## src/rtl/spi_seq_pkg.sv

```systemverilog
// Shared types and constants for the SPI flash command sequencer.
// Byte-lane helpers are used for both opcode/address emission and data packing.
package spi_seq_pkg;

  typedef enum logic [2:0] {
    ST_IDLE  = 3'd0,
    ST_OPC   = 3'd1,
    ST_ADR   = 3'd2,
    ST_FETCH = 3'd3,
    ST_DATA  = 3'd4,
    ST_STORE = 3'd5,
    ST_CSHI  = 3'd6
  } seq_state_e;

  localparam int LEN_W       = 8;
  localparam int IDX_W       = 8;
  localparam int CS_GAP_DEF  = 2;
  localparam int ACK_TMO_DEF = 16;

  localparam logic [7:0] OP_READ = 8'h03;
  localparam logic [7:0] OP_PP   = 8'h02;

  // Lane 0 is the most significant byte (big-endian order on the wire).
  function automatic logic [7:0] lane_byte(input logic [31:0] w, input logic [1:0] lane);
    case (lane)
      2'd0:    lane_byte = w[31:24];
      2'd1:    lane_byte = w[23:16];
      2'd2:    lane_byte = w[15:8];
      default: lane_byte = w[7:0];
    endcase
  endfunction

  function automatic logic [31:0] lane_put(input logic [31:0] w, input logic [1:0] lane,
                                           input logic [7:0] b);
    lane_put = w;
    case (lane)
      2'd0:    lane_put[31:24] = b;
      2'd1:    lane_put[23:16] = b;
      2'd2:    lane_put[15:8]  = b;
      default: lane_put[7:0]   = b;
    endcase
  endfunction

endpackage

```

## src/rtl/spi_word_packer.sv

```systemverilog
// 4-byte pack/unpack register with a byte-lane counter. Loads a fetched word for
// transmit, or accumulates received bytes MSB-first into a cleared word.
module spi_word_packer
  import spi_seq_pkg::*;
(
  input  logic        i_clk,
  input  logic        i_rst_n,
  input  logic        i_clr,
  input  logic        i_load,
  input  logic [31:0] i_load_data,
  input  logic        i_step,
  input  logic        i_capture,
  input  logic [7:0]  i_rx_byte,
  output logic [31:0] o_word,
  output logic [7:0]  o_tx_byte,
  output logic [1:0]  o_lane
);

  logic [31:0] r_word;
  logic [1:0]  r_lane;

  // Word/lane register: clear, load and step are mutually exclusive in use.
  always_ff @(posedge i_clk or negedge i_rst_n) begin
    if (!i_rst_n) begin
      r_word <= 32'h0000_0000;
      r_lane <= 2'd0;
    end else if (i_clr) begin
      r_word <= 32'h0000_0000;
      r_lane <= 2'd0;
    end else if (i_load) begin
      r_word <= i_load_data;
      r_lane <= 2'd0;
    end else if (i_step) begin
      if (i_capture) begin
        r_word <= lane_put(r_word, r_lane, i_rx_byte);
      end
      r_lane <= r_lane + 2'd1;
    end
  end

  assign o_word    = r_word;
  assign o_tx_byte = lane_byte(r_word, r_lane);
  assign o_lane    = r_lane;

endmodule

```

## src/rtl/spi_flash_seq.sv

```systemverilog
// SPI flash transaction sequencer: frames CS, emits opcode + 24-bit address, then
// streams data between the SPI byte shifter and the 32-bit transfer buffer.
module spi_flash_seq
  import spi_seq_pkg::*;
#(
  parameter int ADDR_W  = 8,
  parameter int CS_GAP  = CS_GAP_DEF,
  parameter int ACK_TMO = ACK_TMO_DEF
) (
  input  logic              CLK_I,
  input  logic              RST_N_I,
  input  logic              START_I,
  input  logic [7:0]        OPCODE_I,
  input  logic [23:0]       FLASH_ADR_I,
  input  logic [7:0]        LEN_I,
  input  logic              DIR_I,
  output logic              BUSY_O,
  output logic              DONE_O,
  output logic              ERR_O,
  output logic [ADDR_W-1:0] BUF_ADR_O,
  output logic              BUF_WE_O,
  output logic              BUF_STB_O,
  output logic [31:0]       BUF_DAT_O,
  input  logic [31:0]       BUF_DAT_I,
  input  logic              BUF_ACK_I,
  output logic              SH_REQ_O,
  output logic [7:0]        SH_TX_O,
  input  logic [7:0]        SH_RX_I,
  input  logic              SH_ACK_I,
  output logic              SH_CS_N_O
);

  localparam int GAP_W = (CS_GAP > 1) ? $clog2(CS_GAP) : 1;
  localparam int TMO_W = (ACK_TMO > 1) ? $clog2(ACK_TMO) : 1;
  localparam logic [GAP_W-1:0] GAP_LAST = GAP_W'(CS_GAP - 1);
  localparam logic [TMO_W-1:0] TMO_LAST = TMO_W'(ACK_TMO - 1);

  seq_state_e        r_state, w_state_nxt;
  logic [7:0]        r_opcode;
  logic [23:0]       r_adr;
  logic [LEN_W-1:0]  r_len;
  logic              r_dir;
  logic [IDX_W-1:0]  r_idx, w_idx_nxt;
  logic [1:0]        r_abyte, w_abyte_nxt;
  logic [ADDR_W-1:0] r_word, w_word_nxt;
  logic [TMO_W-1:0]  r_tmo, w_tmo_nxt;
  logic [GAP_W-1:0]  r_gap, w_gap_nxt;
  logic              r_busy, w_busy_nxt, r_done, w_done_nxt, r_err, w_err_nxt;
  logic              r_req, w_req_nxt, r_cs_n, w_cs_n_nxt;
  logic              r_stb, w_stb_nxt, r_we, w_we_nxt;
  logic [7:0]        r_tx, w_tx_nxt;
  logic [ADDR_W-1:0] r_badr, w_badr_nxt;
  logic [31:0]       r_bdat, w_bdat_nxt;
  logic              w_start, w_last;
  logic              w_pk_clr, w_pk_load, w_pk_step, w_pk_cap;
  logic [31:0]       w_pk_word;
  logic [7:0]        w_pk_tx;
  logic [1:0]        w_pk_lane;

  assign w_start = (r_state == ST_IDLE) && START_I;
  assign w_last  = (r_idx == (r_len - 8'd1));

  spi_word_packer u_packer (
    .i_clk       (CLK_I),
    .i_rst_n     (RST_N_I),
    .i_clr       (w_pk_clr),
    .i_load      (w_pk_load),
    .i_load_data (BUF_DAT_I),
    .i_step      (w_pk_step),
    .i_capture   (w_pk_cap),
    .i_rx_byte   (SH_RX_I),
    .o_word      (w_pk_word),
    .o_tx_byte   (w_pk_tx),
    .o_lane      (w_pk_lane)
  );

  // Command latch: captured only when a START is accepted in IDLE.
  always_ff @(posedge CLK_I or negedge RST_N_I) begin
    if (!RST_N_I) begin
      r_opcode <= 8'h00;
      r_adr    <= 24'h00_0000;
      r_len    <= 8'h00;
      r_dir    <= 1'b0;
    end else if (w_start) begin
      r_opcode <= OPCODE_I;
      r_adr    <= FLASH_ADR_I;
      r_len    <= LEN_I;
      r_dir    <= DIR_I;
    end
  end

  // Next-state and next-output logic; every output is registered below.
  always_comb begin
    w_state_nxt = r_state;
    w_idx_nxt   = r_idx;
    w_abyte_nxt = r_abyte;
    w_word_nxt  = r_word;
    w_tmo_nxt   = r_tmo;
    w_err_nxt   = r_err;
    w_req_nxt   = r_req;
    w_tx_nxt    = r_tx;
    w_cs_n_nxt  = r_cs_n;
    w_stb_nxt   = r_stb;
    w_we_nxt    = r_we;
    w_badr_nxt  = r_badr;
    w_bdat_nxt  = r_bdat;
    w_pk_clr    = 1'b0;
    w_pk_load   = 1'b0;
    w_pk_step   = 1'b0;
    w_pk_cap    = 1'b0;
    case (r_state)
      ST_IDLE: begin
        if (START_I) begin
          w_state_nxt = ST_OPC;
          w_req_nxt   = 1'b1;
          w_tx_nxt    = OPCODE_I;
          w_cs_n_nxt  = 1'b0;
          w_err_nxt   = 1'b0;
          w_idx_nxt   = 8'd0;
          w_word_nxt  = '0;
          w_abyte_nxt = 2'd0;
          w_pk_clr    = 1'b1;
        end else begin
          w_cs_n_nxt  = 1'b1;
        end
      end
      ST_OPC: begin
        if (SH_ACK_I) begin
          w_req_nxt   = 1'b0;
          w_state_nxt = ST_ADR;
        end else begin
          w_req_nxt   = r_req;
        end
      end
      ST_ADR: begin
        if (!r_req) begin
          w_req_nxt = 1'b1;
          w_tx_nxt  = lane_byte({r_adr, 8'h00}, r_abyte);
        end else if (SH_ACK_I) begin
          w_req_nxt = 1'b0;
          if (r_abyte != 2'd2) begin
            w_abyte_nxt = r_abyte + 2'd1;
          end else if (r_len == 8'd0) begin
            w_state_nxt = ST_CSHI;
            w_cs_n_nxt  = 1'b1;
          end else begin
            w_state_nxt = r_dir ? ST_FETCH : ST_DATA;
          end
        end else begin
          w_req_nxt = r_req;
        end
      end
      ST_FETCH, ST_STORE: begin
        if (!r_stb) begin
          w_stb_nxt  = 1'b1;
          w_we_nxt   = (r_state == ST_STORE);
          w_badr_nxt = r_word;
          w_bdat_nxt = (r_state == ST_STORE) ? w_pk_word : r_bdat;
          w_tmo_nxt  = '0;
        end else if (BUF_ACK_I) begin
          w_stb_nxt  = 1'b0;
          w_we_nxt   = 1'b0;
          w_word_nxt = r_word + ADDR_W'(1);
          if (r_state == ST_FETCH) begin
            w_pk_load   = 1'b1;
            w_state_nxt = ST_DATA;
          end else if (r_idx == r_len) begin
            w_pk_clr    = 1'b1;
            w_state_nxt = ST_CSHI;
            w_cs_n_nxt  = 1'b1;
          end else begin
            w_pk_clr    = 1'b1;
            w_state_nxt = ST_DATA;
          end
        end else if (r_tmo == TMO_LAST) begin
          // Buffer never answered: drop the request and close the frame cleanly.
          w_stb_nxt   = 1'b0;
          w_we_nxt    = 1'b0;
          w_err_nxt   = 1'b1;
          w_state_nxt = ST_CSHI;
          w_cs_n_nxt  = 1'b1;
        end else begin
          w_tmo_nxt   = r_tmo + TMO_W'(1);
        end
      end
      ST_DATA: begin
        if (!r_req) begin
          w_req_nxt = 1'b1;
          w_tx_nxt  = r_dir ? w_pk_tx : 8'h00;
        end else if (SH_ACK_I) begin
          w_req_nxt = 1'b0;
          w_pk_step = 1'b1;
          w_pk_cap  = !r_dir;
          w_idx_nxt = r_idx + 8'd1;
          if (r_dir && w_last) begin
            w_state_nxt = ST_CSHI;
            w_cs_n_nxt  = 1'b1;
          end else if (r_dir) begin
            w_state_nxt = (w_pk_lane == 2'd3) ? ST_FETCH : ST_DATA;
          end else begin
            w_state_nxt = (w_last || (w_pk_lane == 2'd3)) ? ST_STORE : ST_DATA;
          end
        end else begin
          w_req_nxt = r_req;
        end
      end
      ST_CSHI: begin
        if (r_gap == GAP_LAST) begin
          w_state_nxt = ST_IDLE;
        end else begin
          w_state_nxt = ST_CSHI;
        end
      end
      default: begin
        w_state_nxt = ST_IDLE;
        w_req_nxt   = 1'b0;
        w_stb_nxt   = 1'b0;
        w_we_nxt    = 1'b0;
        w_cs_n_nxt  = 1'b1;
      end
    endcase
    w_gap_nxt  = ((r_state == ST_CSHI) && (w_state_nxt == ST_CSHI)) ? (r_gap + GAP_W'(1)) : '0;
    w_done_nxt = (w_state_nxt == ST_CSHI) && (w_gap_nxt == GAP_LAST);
    w_busy_nxt = (w_state_nxt != ST_IDLE);
  end

  // State and output registers; async reset drops CS and all strobes at once.
  always_ff @(posedge CLK_I or negedge RST_N_I) begin
    if (!RST_N_I) begin
      r_state <= ST_IDLE;
      r_idx   <= 8'd0;
      r_abyte <= 2'd0;
      r_word  <= '0;
      r_tmo   <= '0;
      r_gap   <= '0;
      r_busy  <= 1'b0;
      r_done  <= 1'b0;
      r_err   <= 1'b0;
      r_req   <= 1'b0;
      r_tx    <= 8'h00;
      r_cs_n  <= 1'b1;
      r_stb   <= 1'b0;
      r_we    <= 1'b0;
      r_badr  <= '0;
      r_bdat  <= 32'h0000_0000;
    end else begin
      r_state <= w_state_nxt;
      r_idx   <= w_idx_nxt;
      r_abyte <= w_abyte_nxt;
      r_word  <= w_word_nxt;
      r_tmo   <= w_tmo_nxt;
      r_gap   <= w_gap_nxt;
      r_busy  <= w_busy_nxt;
      r_done  <= w_done_nxt;
      r_err   <= w_err_nxt;
      r_req   <= w_req_nxt;
      r_tx    <= w_tx_nxt;
      r_cs_n  <= w_cs_n_nxt;
      r_stb   <= w_stb_nxt;
      r_we    <= w_we_nxt;
      r_badr  <= w_badr_nxt;
      r_bdat  <= w_bdat_nxt;
    end
  end

  assign BUSY_O    = r_busy;
  assign DONE_O    = r_done;
  assign ERR_O     = r_err;
  assign BUF_ADR_O = r_badr;
  assign BUF_WE_O  = r_we;
  assign BUF_STB_O = r_stb;
  assign BUF_DAT_O = r_bdat;
  assign SH_REQ_O  = r_req;
  assign SH_TX_O   = r_tx;
  assign SH_CS_N_O = r_cs_n;

endmodule

```

## config.mk

```make
export PLATFORM = asap7
export DESIGN_NAME = spi_flash_seq
export DESIGN_NICKNAME = d
export VERILOG_FILES = /design/src/rtl/spi_seq_pkg.sv /design/src/rtl/spi_word_packer.sv /design/src/rtl/spi_flash_seq.sv
export SDC_FILE = /design/constraint.sdc
export NUM_CORES = 1
export LEC_CHECK = 0
export BUFFER_PORTS_ARGS = -buffer_cell BUFx4_ASAP7_75t_R
export CORE_ASPECT_RATIO = 1.5
export CORE_MARGIN = 1
export CORE_UTILIZATION = 45
export CORNER = WC
export CTS_BUF_LIST = BUFx2_ASAP7_75t_R
export DETAILED_ROUTE_END_ITERATION = 16
export GPL_TIMING_DRIVEN = 0
export PLACE_DENSITY = 0.67
export SETUP_SLACK_MARGIN = 10.0
export SYNTH_ARGS = -nofsm -noshare
export SYNTH_HDL_FRONTEND = slang
export SYNTH_SLANG_ARGS = --single-unit
```

## constraint.sdc

```tcl
# times in ps, capacitances in fF
create_clock -name CLK_I -period 650 [get_ports CLK_I]
set_clock_uncertainty 10 [all_clocks]
set_input_delay 65 -clock CLK_I [delete_from_list [all_inputs] [get_ports CLK_I]]
set_output_delay 65 -clock CLK_I [all_outputs]
set_load 1 [all_outputs]
```

# After elaboration in Yosys (flattened, before gate mapping)
# Index checks and enable logic that the tools add are counted.
dict set report word_totals {
  out_inout_bits 55
  register_bits 148
  elab_cells 215
}
dict set report classes {
  n_reduce_logical 41
  add_sub_neg 7
  muxes 100
  eq_ne 39
  bitwise 4
}
# op count
set ops {}
lappend ops {{$mux 32} 4}
lappend ops {{$mux 8} 13}
lappend ops {{$pmux 8 s3} 3}
lappend ops {{$mux 3} 16}
lappend ops {{$mux 1} 42}
lappend ops {{$ne 2x2->1 const B} 19}
lappend ops {{$pmux 8 s2} 2}
lappend ops {{$reduce_and 3->1} 7}
lappend ops {{$reduce_bool 3->1} 7}
lappend ops {{$mux 2} 9}
lappend ops {{$pmux 3 s6} 1}
lappend ops {{$add 8x1->8 const B} 2}
lappend ops {{$eq 8x8->1} 2}
lappend ops {{$eq 3x3->1 const B} 4}
lappend ops {{$mux 4} 3}
lappend ops {{$reduce_and 12->1} 1}
lappend ops {{$reduce_and 4->1} 3}
lappend ops {{$reduce_and 5->1} 2}
lappend ops {{$ne 3x3->1 const B} 3}
lappend ops {{$logic_not 8->1} 1}
lappend ops {{$pmux 1 s2} 4}
lappend ops {{$sub 8x1->8 const B} 1}
lappend ops {{$eq 2x2->1 const B} 3}
lappend ops {{$eq 3x2->1 const B} 2}
lappend ops {{other kinds (22)} 37}

# Logic depth before layout (Yosys ltp)
# Gate-level depths: netlist of run 1.
dict set report depth {
  depth_word 13
  ltp_mapped 9
}

# Modules after synthesis
# A second synthesis of run 1 with hierarchy kept.
dict set report unflattened {
  cells_unflattened 890
  area_unflattened_um2 120.970
}
# module instances cells_each area_per_inst_um2 seq_area_each_um2
set by_module_without_submodules {}
lappend by_module_without_submodules {spi_flash_seq 1 632 88.428 42.836}
lappend by_module_without_submodules {spi_word_packer 1 258 32.543 12.889}

# Least setup slack after synthesis of run 1
# No wires, ideal clock.
dict set report synth_timing {
  path_kind {register to register}
  start {register r_len[1]}
  end {register r_cs_n (netlist: SH_CS_N_O)}
  setup_slack_ps 157.5
  path_stages_with_launch 8
  n_path_buf 0
  synth_period_minus_slack_ps 492.5
  required_time_ps 602.2
  setup_time_ps 37.8
  t_arrival_ps 444.7
  path_cell_list {DFFASRHQNx1 > AND4x1 > AND3x1 > XOR2x2 > OR3x1 > OA21x2 > OR5x1 > AOI21x1}
}
dict set report synth_between {
  elab_chain_cells 5
}
# item line_no
set synth_lines {}
lappend synth_lines {{from (decl)} spi_flash_seq.sv:41} ;# logic [LEN_W-1:0] r_len;
lappend synth_lines {{from (signal assigned)} spi_flash_seq.sv:82} ;# r_len <= 8'h00;
lappend synth_lines {{from (signal assigned)} spi_flash_seq.sv:87} ;# r_len <= LEN_I;
lappend synth_lines {{$sub 8x1->8} spi_flash_seq.sv:61} ;# assign w_last = (r_idx == (r_len - 8'd1));
lappend synth_lines {{$eq 8x8->1} spi_flash_seq.sv:61}
lappend synth_lines {{$logic_and 1x1->1} spi_flash_seq.sv:195} ;# if (r_dir && w_last) begin
lappend synth_lines {{$ne 2x2->1 (no line)} --}
lappend synth_lines {{$reduce_and 12->1 (no line) *} --}
lappend synth_lines {{to (signal assigned)} spi_flash_seq.sv:258} ;# r_cs_n <= w_cs_n_nxt;
lappend synth_lines {{to (decl)} spi_flash_seq.sv:49} ;# logic r_req, w_req_nxt, r_cs_n, w_cs_n_nxt;
# Mark *: on every way between the ends. The rest lies on a longest branch, timed or not.
# A chain may end at the register's enable or synchronous reset.

# Worst setup path after layout of run 1
dict set report layout_timing {
  start {register r_state[2]}
  end {register u_packer.r_word[22] (netlist: u_packer.o_word[22])}
}
dict set report layout_between {
  elab_chain_cells 7
}
# item line_no
set layout_lines {}
lappend layout_lines {{from (decl)} spi_flash_seq.sv:38} ;# seq_state_e r_state, w_state_nxt;
lappend layout_lines {{from (signal assigned)} spi_flash_seq.sv:247} ;# r_state <= w_state_nxt;
lappend layout_lines {{$eq 3x2->1} {spi_flash_seq.sv:111, spi_flash_seq.sv:164}}
lappend layout_lines {{$mux 1} spi_flash_seq.sv:164} ;# if (r_state == ST_FETCH) begin
lappend layout_lines {{$mux 1} spi_flash_seq.sv:160} ;# end else if (BUF_ACK_I) begin
lappend layout_lines {{$mux 1} spi_flash_seq.sv:154} ;# if (!r_stb) begin
lappend layout_lines {{$pmux 1 s2 or $mux 1 (tied branches)} spi_flash_seq.sv:111} ;# case (r_state)
lappend layout_lines {{$reduce_bool 3->1 (no line) or $mux 32 (tied branches)} --}
lappend layout_lines {{$reduce_and 3->1 (no line) or $mux 32 (tied branches)} --}
lappend layout_lines {{to (signal assigned)} spi_word_packer.sv:31} ;# r_word <= i_load_data;
lappend layout_lines {{to (signal assigned)} spi_word_packer.sv:35} ;# r_word <= lane_put(r_word, r_lane, i_rx_byte);
lappend layout_lines {{to (decl)} spi_word_packer.sv:19} ;# logic [31:0] r_word;
# Parallel ways exist; a longest one is shown, timed or not.

==> results.sh, run 1 <==
export IMPL_status="finished, final reports clean"
export IMPL_hold_ws_ps=23.1
export IMPL_max_clock_path_buffers=2
export IMPL_ant_nets=0
export IMPL_final_cell_mix="BUFx2, DFFASRHQNx1, TIEHIx1, AO21x1, BUFx4"
export IMPL_crit_top_cell="AND3x1"
export IMPL_synth_compound_area_share_pct=23.2
export IMPL_yosys_area_top_type="DFFASRHQNx1"
export IMPL_max_stage_delay_ps=117
export IMPL_io_pins=141
export IMPL_synth_distinct_cells=38
export IMPL_critPathRequiredTime_ps=745
export IMPL_avgSynthCellArea_um2=0.137
export IMPL_setup_viol=0
export IMPL_wl_m3_um=1700
export IMPL_synth_top_cells_by_area="DFFASRHQNx1, AO21x1, AND3x1, INVx1, NAND2x1"
export IMPL_synth_adder_area_share_pct=0
export IMPL_maxCapViolCount=0
export IMPL_report_final_slew_viol_count=0
export IMPL_layout_commonest_cell="BUFx2"
export IMPL_grt_max_degree=52
export IMPL_numCtsBuffers=17
export IMPL_tns_ps=0
export IMPL_power_density_nw_per_um2=6600
export IMPL_cp_top_family="simple AND/OR/NAND/NOR gates"
export IMPL_leakagePower_nw=1540
export IMPL_drt_iter0_markers=195
export IMPL_fillCellCount=1385
export IMPL_clk_latency_ps=135
export IMPL_initial_core_util_pct=46.0
export IMPL_dp_worst_setup_slack_ps=102
export IMPL_first_pass_iters=4
export IMPL_grt_pass1_vias=8545
export IMPL_ys_warnings_count=1
export IMPL_multi_input_area_um2=52.5
export IMPL_cts_setup_buffers=0
export IMPL_fin_nets=1391
export IMPL_synth_top_area_share_pct=47.5
export IMPL_drive_gt1_share_pct=36.8
export IMPL_seq_area_frac_synth_pct=47.5
export IMPL_die_area_um2=330
export IMPL_rsz0062_at_grt="no"
export IMPL_m4_length_um=280
export IMPL_crit_chain="INVx1 -> AND3x1 -> BUFx3 -> AND3x1 -> AND2x2 -> AO21x1 -> AND3x1 -> AO21x1"
export IMPL_crit_arrival_ps=665
export IMPL_clock_sinks=147
export IMPL_die_height_um=21.8
export IMPL_m2_length_um=987
export IMPL_overflow=0
export IMPL_ys_ff_latch=147
export IMPL_hp_class="primary input to async pin"
export IMPL_power_total_mw=1.03
export IMPL_syn_cell_area_um2=117
export IMPL_finalCritPeriodShare_pct=87.7
export IMPL_portBuffers=140
export IMPL_fmax_mhz=1750
export IMPL_crit_type="flip-flop to flip-flop"
export IMPL_wl_per_cell_um=2.08
export IMPL_synth_comb_area_leader="compound AO/OA/AOI/OAI gates"
export IMPL_grt_usage_pct=11.1
export IMPL_finalWeightedCongestion=0.575
export IMPL_vias_per_cell=6.46
export IMPL_min_period_ps=570
export IMPL_critPathBufInv=2
export IMPL_placed_area_um2=143
export IMPL_setup_slack_ps=79.8
export IMPL_ff_latch_area_um2=55.7
export IMPL_worst_slew_pin_slew_ps=138
export IMPL_die_w_um=15.2
export IMPL_vdd_ir_drop_worst_mv=1.62
export IMPL_vias=9436
export IMPL_root_buffer="BUFx2"
export IMPL_critPathCaptureType="flip-flop"
export IMPL_synthCells=858
export IMPL_cp_max_fo=9
export IMPL_synthXorXnorAreaFrac_pct=1.78
export IMPL_design_area_um2=155
export IMPL_core_rowCount=72
export IMPL_slowest_stage="DFFASRHQNx1"
export IMPL_fp_coreArea_um2=255
export IMPL_hpwl_um=2300
export IMPL_drt_total_wl_um=3030
export IMPL_cts_tree="done"
export IMPL_clk_pin_slew_ps=64
export IMPL_hold_viol=0
export IMPL_critPathLaunchType="flip-flop"
export IMPL_hold_buffers=94
export IMPL_diodes=0
export IMPL_relSlewSlack_pct=56.9
export IMPL_area_growth_pct=32.6
export IMPL_drc=0
export IMPL_grt_pass1_wl_um=4570
export IMPL_htreeDepth=4
export IMPL_yosys_area_share_simple_pct=19.9
-- sequential cells by signal, indices dropped and copies added, names as in the netlist, 2 cells and up --
signal / flops
r_idx: 8
r_word: 8
r_adr: 24
r_len: 8
r_state: 3
BUF_DAT_O: 32
u_packer.o_word: 32
SH_TX_O: 8
r_abyte: 2
u_packer.o_lane: 2
BUF_ADR_O: 8
r_tmo: 4
-- path summary, 6_finish.rpt --
| check | from | endpoint | slack (ps) | cells after the start |
|---|---|---|---|---|
| worst max-delay path | r_state[2] | u_packer.o_word[22] | 80 | 8 |
| worst max register to register | r_state[2] | u_packer.o_word[22] | 80 | 8 |
| min in group CLK_I | OPCODE_I[5] | SH_TX_O[5] | 24 | 4 |
| max in group asynchronous | RST_N_I | SH_CS_N_O | 523 | 6 |
| worst min-delay path | RST_N_I | BUF_DAT_O[5] | 23 | 6 |
| worst min register to register | BUF_ADR_O[3] | BUF_ADR_O[3] | 72 | 1 |
-- through the flow --
step                      utilization, %  instances
after floorplan                        -       1004
after global placement              55.7       1288
after detailed placement            56.1       1290
after CTS                           59.6       1414
after global routing                60.9       1460
final                               60.9       1460
-- routing by layer --
metal / vias to the layer above / share of wire (%) / global-route usage (%)
M1: 3622 / - / -
M2: 5176 / 33 / 23.2
M3: 573 / 56 / 25.2
M4: 65 / 9.2 / 2.76
M5: 0 / 2.1 / 2.51
M6: 0 / 0 / 0
M7: - / 0 / 0
-- worst min-delay path, cell delays in order --
cell	delay, ps
BUFx2	19
BUFx2	23
BUFx2	23
BUFx2	24
BUFx6f	27
BUFx24	38
-- cells in the mapped netlist (all sizes together) --
| library cell | count |
|---|---|
| XOR2 | 9 |
| OA211 | 12 |
| OR5 | 3 |
| AO32 | 5 |
| AO222 | 2 |
| AND4 | 14 |
| AOI211 | 2 |
| NOR3 | 1 |
| AND5 | 2 |
| OR2 | 4 |
| OR4 | 6 |
| OA22 | 1 |
| NAND3 | 1 |
| AND2 | 38 |
| NAND2 | 61 |
| BUF | 47 |
| AND3 | 64 |
| TIEHI | 1 |
| AO21 | 148 |
| NOR2 | 47 |
| OAI22 | 3 |
| XNOR2 | 4 |
| OAI21 | 15 |
| OA21 | 50 |
| INV | 122 |
| AO31 | 1 |
| AO22 | 1 |
| AOI21 | 20 |
| AO221 | 8 |
| DFFASRHQN | 147 |
| OR3 | 18 |
| AOI221 | 1 |
-- layout make-up --
cell class | instances | share of cell area (%)
inverters | 122 | 3.46
multi-input cells | 541 | 33.8
repair buffers | 282 | 16.4
clock inverters | 13 | 0.581
well taps | 144 | 2.70
flip-flops and latches | 147 | 35.8
clock buffers | 17 | 0.797
tie cells | 147 | 4.14
plain buffers | 47 | 2.30
-- cell families (layout without fill, tap and decap cells) --
family                 after synthesis  after routing
AO/OA/AOI/OAI                      269            269
other                                1            147
XOR/XNOR                            13             13
buffers and inverters              169            481
AND/OR/NAND/NOR                    259            259
flip-flops                         147            147
-- report_power, final --
part	switching [mW]	internal, mW
clock network	0.0750	0.0267
logic	0.252	0.282
registers	0.0676	0.321
total	0.394	0.630
Note: power is estimated with default switching activity, not from simulation.
==> run 2: changes to the inputs <==
Settings changed: BUFFER_PORTS_ARGS -buffer_cell BUFx4_ASAP7_75t_R to -buffer_cell BUFx2_ASAP7_75t_R.
==> run 2 against run 1 <==
  * Worst hold slack got worse by 11 ps
  * Sequential share of layout area increased by 0.93 points
  * Worst setup slack improved by 3.7 ps
  * Global-route usage about the same
  * Utilization decreased by 1.5 points
  * Clock-buffer cell count increased by 2
==> results.sh, run 2 (synthesis results as in run 1) <==
export IMPL_leakagePower_nw=1440
export IMPL_report_final_slew_viol_count=0
export IMPL_wl_per_cell_um=2.03
export IMPL_crit_type="flip-flop to flip-flop"
export IMPL_min_period_ps=567
export IMPL_drt_iter0_markers=204
export IMPL_finalCritPeriodShare_pct=87.2
export IMPL_drt_total_wl_um=2970
export IMPL_fin_nets=1392
export IMPL_instances_no_fill=1461
export IMPL_final_cell_mix="BUFx2, DFFASRHQNx1, TIEHIx1, AO21x1, INVx1"
export IMPL_die_height_um=21.8
export IMPL_core_rowCount=72
export IMPL_cp_max_fo=9
export IMPL_drive_gt1_share_pct=36.8
export IMPL_reg2reg_slack_ps=83
export IMPL_power_density_nw_per_um2=6710
export IMPL_crit_chain="INVx1 -> AND3x1 -> BUFx3 -> AND3x1 -> AND2x2 -> AO21x1 -> AND3x1 -> AO21x1"
export IMPL_slowest_stage="DFFASRHQNx1"
export IMPL_max_clock_path_buffers=2
export IMPL_diodes=0
export IMPL_setup_viol=0
export IMPL_grt_pass1_vias=8743
export IMPL_hpwl_um=2280
export IMPL_critPathLaunchType="flip-flop"
export IMPL_status="finished, final reports clean"
export IMPL_grt_pass1_wl_um=4560
export IMPL_clock_sinks=147
export IMPL_hold_viol=0
export IMPL_hp_class="primary input to flip-flop"
export IMPL_cts_tree="done"
export IMPL_finalWeightedCongestion=0.578
export IMPL_initial_core_util_pct=46.0
export IMPL_maxCapViolCount=0
export IMPL_grt_usage_pct=11.1
export IMPL_first_pass_iters=4
export IMPL_vias=9448
export IMPL_grt_max_degree=55
export IMPL_power_total_mw=1.02
export IMPL_die_w_um=15.2
export IMPL_relSlewSlack_pct=55.6
export IMPL_portBuffers=140
export IMPL_r2r_start="r_state[2]"
export IMPL_hold_ws_ps=11.7
export IMPL_layout_commonest_cell="BUFx2"
export IMPL_area_growth_pct=29.2
export IMPL_vdd_ir_drop_worst_mv=1.90
export IMPL_rsz0062_at_grt="no"
export IMPL_numCtsBuffers=17
export IMPL_crit_arrival_ps=660
export IMPL_die_area_um2=330
export IMPL_clk_latency_ps=133
export IMPL_overflow=0
export IMPL_fp_coreArea_um2=255
export IMPL_io_pins=141
export IMPL_drc=0
export IMPL_tns_ps=0
export IMPL_ant_nets=0
export IMPL_min_delay_path_depth=5
export IMPL_cts_setup_buffers=0
export IMPL_hold_start="BUF_ACK_I"
export IMPL_root_buffer="BUFx2"
export IMPL_fin_util_pct=59.4
export IMPL_min_to="ERR_O"
export IMPL_vias_per_cell=6.47
export IMPL_regToRegEndpoint="u_packer.o_word[16]"
export IMPL_crit_top_cell="AND3x1"
export IMPL_critPathCaptureType="flip-flop"
export IMPL_htreeDepth=4
export IMPL_fmax_mhz=1770
export IMPL_clk_pin_slew_ps=56
export IMPL_worst_slew_pin_slew_ps=142
export IMPL_ff2ff_path_depth=8
export IMPL_critPathRequiredTime_ps=743
export IMPL_max_stage_delay_ps=116
export IMPL_placedCellCount=1290
## run 2: changes by cell type in the layout (fill, tap and decap cells not counted), sizes merged
cell	previous run	this run
BUF	346	349
INV	135	133
## run 2: stage by stage
| stage | worst slack (ps) | instance area, µm² |
|---|---|---|
| finish | 83.4 | 152 |
| floorplan | 157 | 124 |
| detailed placement | 100 | 139 |
| CTS | 91.7 | 151 |
| global placement | -35.0 | 138 |
| global route | 65.1 | 152 |
## run 2: worst max-delay path by stage
stage	start	to	slack (ps)
3_5_place_dp	r_state[2]	u_packer.o_word[18]	100
2_1_floorplan	r_len[1]	SH_CS_N_O	157
4_1_cts	r_state[2]	u_packer.o_word[16]	92
3_3_place_gp	RST_N_I	SH_CS_N_O	-35
6_report	r_state[2]	u_packer.o_word[16]	83
5_1_grt	r_state[2]	u_packer.o_word[16]	65
## run 2: where the power goes
group | internal (mW) | switching, mW | total [mW]
combinational | 0.269 | 0.256 | 0.526
clock | 0.0282 | 0.0735 | 0.102
sequential | 0.321 | 0.0673 | 0.389
## run 2: area by class of cell
| class | count | area [µm²] |
|---|---|---|
| multi-input cells | 541 | 52.5 |
| clock buffers | 19 | 1.39 |
| repair buffers | 283 | 21.5 |
| tie cells | 147 | 6.43 |
| inverters | 122 | 5.38 |
| clock inverters | 11 | 0.787 |
| plain buffers | 47 | 3.57 |
| well taps | 144 | 4.20 |
| fillers | 1442 | 104 |
| flip-flops and latches | 147 | 55.7 |
## run 2: critical path: cells and delay by family, from the launching register on
family                 cells  cell delay (ps)
and+or+nand+nor            4              226
buffers and inverters      2               84
AOI/OAI and AO/OA          2               99
DFF                        1              116
## run 2: metal layers
metal  track usage (%)  wire length, µm  vias to the layer above
M7                   0                0                        -
M6                   0                0                        0
M5                2.66               82                        0
M4                3.34              308                       69
M3                24.8             1620                      574
M2                22.8              959                     5181
M1                   -                -                     3624
## run 2: timing repair
action / CTS / global route
hold endpoints to repair: 221 / 1
hold buffers: 140 / 1
endpoints found under the setup margin: 0 / 0
==> run 3: changes to the inputs <==
Settings changed: PLACE_DENSITY 0.67 to 0.7.
Clock period 650 ps to 520 ps, I/O delays scaled along.
==> run 3 against run 2 <==
  * Die area stayed put
  * Power grew 29%
  * Clock-buffer cell count is 1 lower
  * Combinational power increased by 32%
  * Via count is 6.9% higher
  * Largest power group unchanged
  * Highest routed layer unchanged
  * Critical endpoint is now u_packer.o_word[28]
==> results.sh, run 3 (synthesis results as in run 1) <==
export IMPL_core_rowCount=72
export IMPL_rsz0062_at_grt="yes"
export IMPL_initial_core_util_pct=46.0
export IMPL_highest_layer="M5"
export IMPL_reg2reg_slack_ps=9
export IMPL_hold_viol=0
export IMPL_drt_total_wl_um=3110
export IMPL_layout_commonest_cell="BUFx2"
export IMPL_area_growth_pct=36.2
export IMPL_cts_tree="done"
export IMPL_grt_max_degree=56
export IMPL_crit_type="flip-flop to flip-flop"
export IMPL_overflow=0
export IMPL_ff2ff_path_depth=7
export IMPL_critPathRequiredTime_ps=612
export IMPL_grt_pass1_wl_um=4730
export IMPL_finalCritPeriodShare_pct=98.2
export IMPL_r2r_start="BUF_STB_O"
export IMPL_regToRegEndpoint="u_packer.o_word[28]"
export IMPL_fmax_mhz=1960
export IMPL_die_area_um2=330
export IMPL_status="finished, final reports clean"
export IMPL_power_density_nw_per_um2=8230
export IMPL_maxCapViolCount=0
export IMPL_m4_length_um=328
export IMPL_hp_class="primary input to async pin"
export IMPL_critPathLaunchType="flip-flop"
export IMPL_first_pass_iters=4
export IMPL_htreeDepth=4
export IMPL_setup_slack_ps=9.29
export IMPL_max_clock_path_buffers=2
export IMPL_hpwl_um=2260
export IMPL_clock_sinks=147
export IMPL_die_height_um=21.8
export IMPL_ant_nets=0
export IMPL_placedCellCount=1290
export IMPL_critPathCaptureType="flip-flop"
export IMPL_finalWeightedCongestion=0.572
export IMPL_vias=10100
export IMPL_final_cell_mix="BUFx2, DFFASRHQNx1, TIEHIx1"
export IMPL_diodes=0
export IMPL_io_pins=141
export IMPL_clk_pin_slew_ps=61
export IMPL_grt_usage_pct=11.3
export IMPL_wl_per_cell_um=1.99
export IMPL_dp_worst_setup_slack_ps=-35.3
export IMPL_fp_coreArea_um2=255
export IMPL_vias_per_cell=6.46
export IMPL_portBuffers=140
export IMPL_crit_arrival_ps=603
export IMPL_clk_latency_ps=134
export IMPL_drive_gt1_share_pct=42.0
export IMPL_leakagePower_nw=1570
export IMPL_cp_max_fo=10
export IMPL_die_w_um=15.2
export IMPL_vdd_ir_drop_worst_mv=2.11
export IMPL_relSlewSlack_pct=56.7
export IMPL_wl_m3_um=1700
export IMPL_drc=0
export IMPL_fin_nets=1493
export IMPL_worst_slew_pin_slew_ps=139
export IMPL_numCtsBuffers=17
export IMPL_min_period_ps=511
export IMPL_grt_pass1_vias=9133
export IMPL_root_buffer="BUFx2"
export IMPL_setup_viol=0
export IMPL_drt_iter0_markers=195
export IMPL_instances_no_fill=1564
export IMPL_report_final_slew_viol_count=0
export IMPL_m2_length_um=988
run 3: changes by cell type in the layout (fill, tap and decap cells not counted), sizes merged:
cell,delta
INV,+3
BUF,+100
run 3: report_power, final:
| group | leakage (nW) | internal, mW | switching [mW] |
|---|---|---|---|
| combinational | 1210 | 0.360 | 0.334 |
| sequential | 329 | 0.402 | 0.0804 |
| clock | 34.3 | 0.0376 | 0.0994 |
run 3: area by class of cell:
class | count | area, µm²
clock inverter | 14 | 1.12
buffer | 47 | 3.78
clock buffer | 18 | 1.31
multi-input combinational | 541 | 52.8
sequential | 147 | 55.7
tap | 144 | 4.20
tie | 147 | 6.43
fill | 1374 | 95.3
timing repair buffer | 384 | 29.0
inverter | 122 | 5.41
run 3: how the worst max path moves through the flow:
stage | start | end | slack [ps]
after global routing | BUF_STB_O | u_packer.o_word[29] | -3
final | BUF_STB_O | u_packer.o_word[28] | 9
after global placement | RST_N_I | SH_CS_N_O | -140
after floorplan | r_len[1] | SH_CS_N_O | 27
after detailed placement | r_state[2] | u_packer.o_word[20] | -35
after CTS | r_idx[5] | SH_CS_N_O | 11
run 3: routing by layer:
layer / GRT usage [%] / vias to the layer above
M1: - / 3828
M2: 23.2 / 5516
M3: 25.4 / 678
M4: 3.10 / 82
M5: 2.97 / 0
M6: 0 / 0
M7: 0 / -
run 3: repair_timing:
action                                 4_1_cts  5_1_grt
setup buffers                               16       12
pin swaps                                    3        3
setup endpoints to repair                   35       43
hold buffers                               177       37
endpoints found under the hold margin      170       36
run 3: worst max-delay path, cell delays in order, from the launching register on:
cell         delay, ps
DFFASRHQNx1        111
BUFx2               58
INVx1               45
AND5x1              87
BUFx2               65
AO21x1              38
AND3x1              37
AO21x1              27
run 3: per-stage QoR:
| stage | utilization (%) | setup TNS (ps) | power, mW | hold WS, ps | instance area [µm²] |
|---|---|---|---|---|---|
| floorplan | - | 0 | 0.962 | -0.842 | 124 |
| global placement | 54.1 | -977 | 1.10 | 73.6 | 138 |
| detailed placement | 54.5 | -614 | 1.11 | 54.3 | 139 |
| CTS | 61.1 | 0 | 1.30 | 0.421 | 156 |
| global route | 62.6 | -11.5 | 1.36 | 1.41 | 160 |
| finish | 62.6 | 0 | 1.31 | 10.0 | 160 |
